==> src/rtl/coeff_packer.sv <==
// Packs a valid/ready stream of single coefficients into DATA_SIZE-bit words.
// The output register holds one word; partial words close on s_last or flush.
module coeff_packer #(
  parameter int COEFF_WIDTH = 64,
  parameter int DATA_SIZE   = 512
) (
  input  logic                                 clk,
  input  logic                                 rstn,
  input  logic                                 s_valid,
  output logic                                 s_ready,
  input  logic [COEFF_WIDTH-1:0]               s_data,
  input  logic                                 s_last,
  input  logic                                 flush,
  output logic                                 m_valid,
  input  logic                                 m_ready,
  output logic [DATA_SIZE-1:0]                 m_data,
  output logic [DATA_SIZE/COEFF_WIDTH-1:0]     m_keep,
  output logic                                 m_last
);

  localparam int LANES = DATA_SIZE / COEFF_WIDTH;
  localparam int IDX_W = (LANES > 1) ? $clog2(LANES) : 1;
  localparam logic [IDX_W-1:0] LAST_IDX = IDX_W'(LANES - 1);

  if ((DATA_SIZE % COEFF_WIDTH) != 0 || DATA_SIZE < COEFF_WIDTH) begin : g_bad_cfg
    $fatal(1, "coeff_packer: DATA_SIZE must be a positive multiple of COEFF_WIDTH");
  end

  logic [LANES-1:0][COEFF_WIDTH-1:0] acc;
  logic [LANES-1:0][COEFF_WIDTH-1:0] word_next;
  logic [IDX_W-1:0]                  idx;
  logic [LANES-1:0]                  keep_next;
  logic                              accept;
  logic                              flush_take;
  logic                              complete;
  logic                              last_next;

  // The output slot is free when empty or being drained on this edge.
  assign s_ready    = !m_valid || m_ready;
  assign accept     = s_valid && s_ready;
  assign flush_take = flush && s_ready && ((idx != '0) || accept);
  assign complete   = (accept && ((idx == LAST_IDX) || s_last)) || flush_take;
  assign last_next  = accept && s_last;

  // NOTE: every variable in always_comb gets a default first; otherwise a latch is inferred.
  always_comb begin
    word_next = acc;
    keep_next = '0;
    if (accept) word_next[idx] = s_data;
    for (int i = 0; i < LANES; i++) begin
      keep_next[i] = (i < int'(idx)) || (accept && (i == int'(idx)));
    end
  end

  // NOTE: the accumulator is reset because unfilled lanes must read as zero in partial words.
  always_ff @(posedge clk or negedge rstn) begin
    if (!rstn) begin
      acc     <= '0;
      idx     <= '0;
      m_valid <= 1'b0;
      m_data  <= '0;
      m_keep  <= '0;
      m_last  <= 1'b0;
    end else if (complete) begin
      m_valid <= 1'b1;
      m_data  <= word_next;
      m_keep  <= keep_next;
      m_last  <= last_next;
      acc     <= '0;
      idx     <= '0;
    end else begin
      if (m_valid && m_ready) m_valid <= 1'b0;
      if (accept) begin
        acc[idx] <= s_data;
        idx      <= idx + IDX_W'(1);
      end
    end
  end

endmodule

==> config.mk <==
export PLATFORM = ihp-sg13g2
export DESIGN_NAME = coeff_packer
export DESIGN_NICKNAME = d
export VERILOG_FILES = /design/src/rtl/coeff_packer.sv
export SDC_FILE = /design/constraint.sdc
export NUM_CORES = 2
export LEC_CHECK = 0
export CAP_MARGIN = 30
export CORE_ASPECT_RATIO = 2
export CORE_MARGIN = 17
export CORE_UTILIZATION = 40
export DETAILED_ROUTE_END_ITERATION = 7
export DONT_BUFFER_PORTS = 1
export PLACE_DENSITY_LB_ADDON = 0.25
export SLEW_MARGIN = 20
export SYNTH_ARGS = -nofsm -noshare
export SYNTH_HDL_FRONTEND = slang
export SYNTH_SLANG_ARGS = --single-unit
==> constraint.sdc <==
create_clock -name clk -period 2.28 [get_ports clk]
set_input_delay 0.456 -clock clk [delete_from_list [all_inputs] [get_ports clk]]
set_output_delay 0.456 -clock clk [all_outputs]
set_load 0.03 [all_outputs]
==> impl_metrics.env <==
export IMPL_status="finished, violations left"
export IMPL_violations="fanout limit"
export IMPL_dieArea_mm2=0.234
export IMPL_drv_fanout=1
export IMPL_start_util_pct=40.2
export IMPL_synth_seq_cells=1037
export IMPL_synthFlopType="dfrbpq_1"
export IMPL_synth_top_area_share_pct=63.3
export IMPL_end_kind="flip-flop"
export IMPL_critPathMaxStageDelay_ps=290
export IMPL_instances_no_fill=3259
export IMPL_arrival_ps=2270
export IMPL_ant_nets=0
export IMPL_hpwl_um=132000
export IMPL_synth_top_area_cell="dfrbpq_1"
export IMPL_rows=167
export IMPL_wl_metal2_um=96500
export IMPL_grt_max_degree=307
export IMPL_grt_overflow=0
export IMPL_netlist_area_mm2=0.0802
export IMPL_yosys_warnings=1
export IMPL_grt_pass1_vias=24982
export IMPL_dp_cells=3069
export IMPL_cp_max_fo=8
export IMPL_cts_root_buf="buf_16"
export IMPL_place_congestion=0.558
export IMPL_ys_seq_area_share_pct=63.3
export IMPL_layout_drive_gt1_share_pct=13.0
export IMPL_tns_ps=0
export IMPL_fin_nets=3319
export IMPL_grt_use_total_pct=9.42
export IMPL_maxSlewViolCount=0
export IMPL_syn2layout_area_growth_pct=8.60
export IMPL_maxCapViolations=0
export IMPL_core_area_mm2=0.200
export IMPL_syn_avg_cell_area_um2=28.0
export IMPL_cts_tree="built"
export IMPL_max_slew_worst_pin_slew_ps=370
export IMPL_htreeDepth=5
export IMPL_hold_buffers=0
export IMPL_firstDrtPassIters=5
export IMPL_critPathSlowestCell="buf_1"
export IMPL_postCtsSetupBuffers=0
export IMPL_numPortBuffers=0
export IMPL_cp_required_ps=2570
export IMPL_multiInputGateArea_mm2=0.0240
export IMPL_die_x_um=351
export IMPL_seqCellArea_mm2=0.0508
export IMPL_wl_metal4_um=2280
export IMPL_numCtsBuffers=179
export IMPL_io_pins=593
export IMPL_ir_drop_uv=6120
export IMPL_drt_iter0_drc=1190
export IMPL_hp_class="input pin to flip-flop"
export IMPL_die_h_um=667
export IMPL_syn_nets=2935
export IMPL_place_ws_ps=-161
export IMPL_netlist_cell_type_count=30
export IMPL_n_tap_cell=0
export IMPL_drt_vias_per_instance=7.07
export IMPL_critical_path_top_delay_family="buffers and inverters"
export IMPL_fin_area_mm2=0.0871
export IMPL_n_fill_cell=10942
export IMPL_drcViolationCount=0
export IMPL_start_kind="flip-flop"
export IMPL_wl_per_cell_um=52.9
export IMPL_path_clk_slew_ps=20
export IMPL_period_minus_slack_ps=1980
export IMPL_skew_ps=16.9
export IMPL_setup_viol=0
export IMPL_clock_sinks=1037
export IMPL_metal3_length_um=73600
export IMPL_place_area_mm2=0.0789
export IMPL_syn_inst=2865
export IMPL_slew_headroom_pct=85.2
export IMPL_vias=23029
export IMPL_wl_um=172000
export IMPL_clk_latency_ps=430
export IMPL_fin_ws_ps=305
export IMPL_worstPathCellList="buf_1, or3_1, a21oi_2, nor2b_2, buf_2, buf_1, buf_1, mux2_1"
export IMPL_antenna_found_initial=5
export IMPL_post_route_period_util_pct=86.6
export IMPL_worst_path_buf_inv=4
export IMPL_cts_buffer_depth=4
export IMPL_total_power_w=0.0558
export IMPL_crit_path_frequent_cell="buf_1"
export IMPL_fmax_ghz=0.506
export IMPL_ys_top_cells_by_area="dfrbpq_1 (63%), mux2_1 (20%), and2_1 (5.8%), buf_8 (4.9%), mux2_2 (3.1%)"
export IMPL_hold_violations=0
export IMPL_rsz0062_at_grt="false"
export IMPL_power_leakage_nw=7740
export IMPL_pwr_density_cell_mw_per_mm2=640
export IMPL_grt_pass1_wl_um=241000
export IMPL_path_class="flip-flop to flip-flop"
-- cell usage after synthesis (all sizes together), types with 4 or more instances --
| master | n |
|---|---|
| a21oi | 5 |
| and2 | 513 |
| buf | 243 |
| dfrbpq | 1037 |
| inv | 4 |
| mux2 | 1030 |
| nand2 | 5 |
| nor2 | 5 |
-- flip-flops by register name, indices dropped and copies added, names as in the netlist --
name,flops
m_last,1
m_valid,1
acc,512
m_keep,8
m_data,512
idx,3
-- layout by cell type (no fill, tap or decap) --
cell,instances
a21o_1,1
a21oi_1,3
a21oi_2,2
and2_1,513
and4_1,1
antennanp,9
buf_1,345
buf_16,183
buf_2,53
buf_4,15
buf_8,32
dfrbpq_1,1037
inv_1,1
inv_4,2
inv_8,1
mux2_1,904
mux2_2,126
nand2_1,4
nand2_2,1
nand2b_1,3
nand3_1,3
nand4_1,2
nor2_1,5
nor2b_1,1
nor2b_2,2
nor3_2,1
nor4_2,3
o21ai_1,3
or3_1,1
xnor2_1,1
xor2_1,1
-- cell families after synthesis --
logic type             synth area share, %
flip-flops                            63.3
buffers and inverters                 6.79
AO/OA/AOI/OAI                        0.120
AND/OR/NAND/NOR                       6.17
multiplexers                          23.6
XOR/XNOR                            0.0362
-- per-layer routing --
metal   global-route usage (%)  part of all wire, %
Metal5                       0                0.058
Metal2                    24.0                   56
Metal4                   0.278                  1.3
Metal3                    14.3                   43
-- final cells by class --
| class | instances | area share, % |
|---|---|---|
| Sequential cell | 1037 | 58.3 |
| Multi-Input combinational cell | 1581 | 27.5 |
| Clock buffer | 182 | 9.45 |
| Timing Repair Buffer | 446 | 4.62 |
| Antenna cell | 9 | 0.0562 |
| Inverter | 4 | 0.0521 |
-- worst paths after layout --
| path | start | to | slack [ps] | cells past startpoint |
|---|---|---|---|---|
| max | idx[1] | m_data[418] | 300 | 8 |
| min | s_valid | m_last | 140 | 2 |
| max reg2reg | idx[1] | m_data[418] | 300 | 8 |
| min reg2reg | acc[20] | acc[20] | 390 | 2 |
| max in group asynchronous | rstn | m_data[440] | 690 | 6 |
| min in group asynchronous | rstn | m_data[281] | 170 | 0 |
-- report_power, final --
group / internal, W / total [W] / switching, W
logic: 0.00373 / 0.00651 / 0.00279
registers: 0.0289 / 0.0321 / 0.00317
clock network: 0.0116 / 0.0172 / 0.00563
-- stage by stage --
step / hold WS (ps) / utilization (%)
final: 143 / 43.6
after global routing: 31.8 / 43.6
after CTS: 49.4 / 43.6
after detailed placement: 382 / 39.5
after global placement: 381 / 39.5
after floorplan: 359 / -
-- timing repair --
action | 4_1_cts | 5_1_grt
hold endpoints to repair | 0 | 0
endpoints found under the setup margin | 0 | 16
gates resized for setup | 0 | 0
Note: power is estimated with default switching activity, not from simulation.
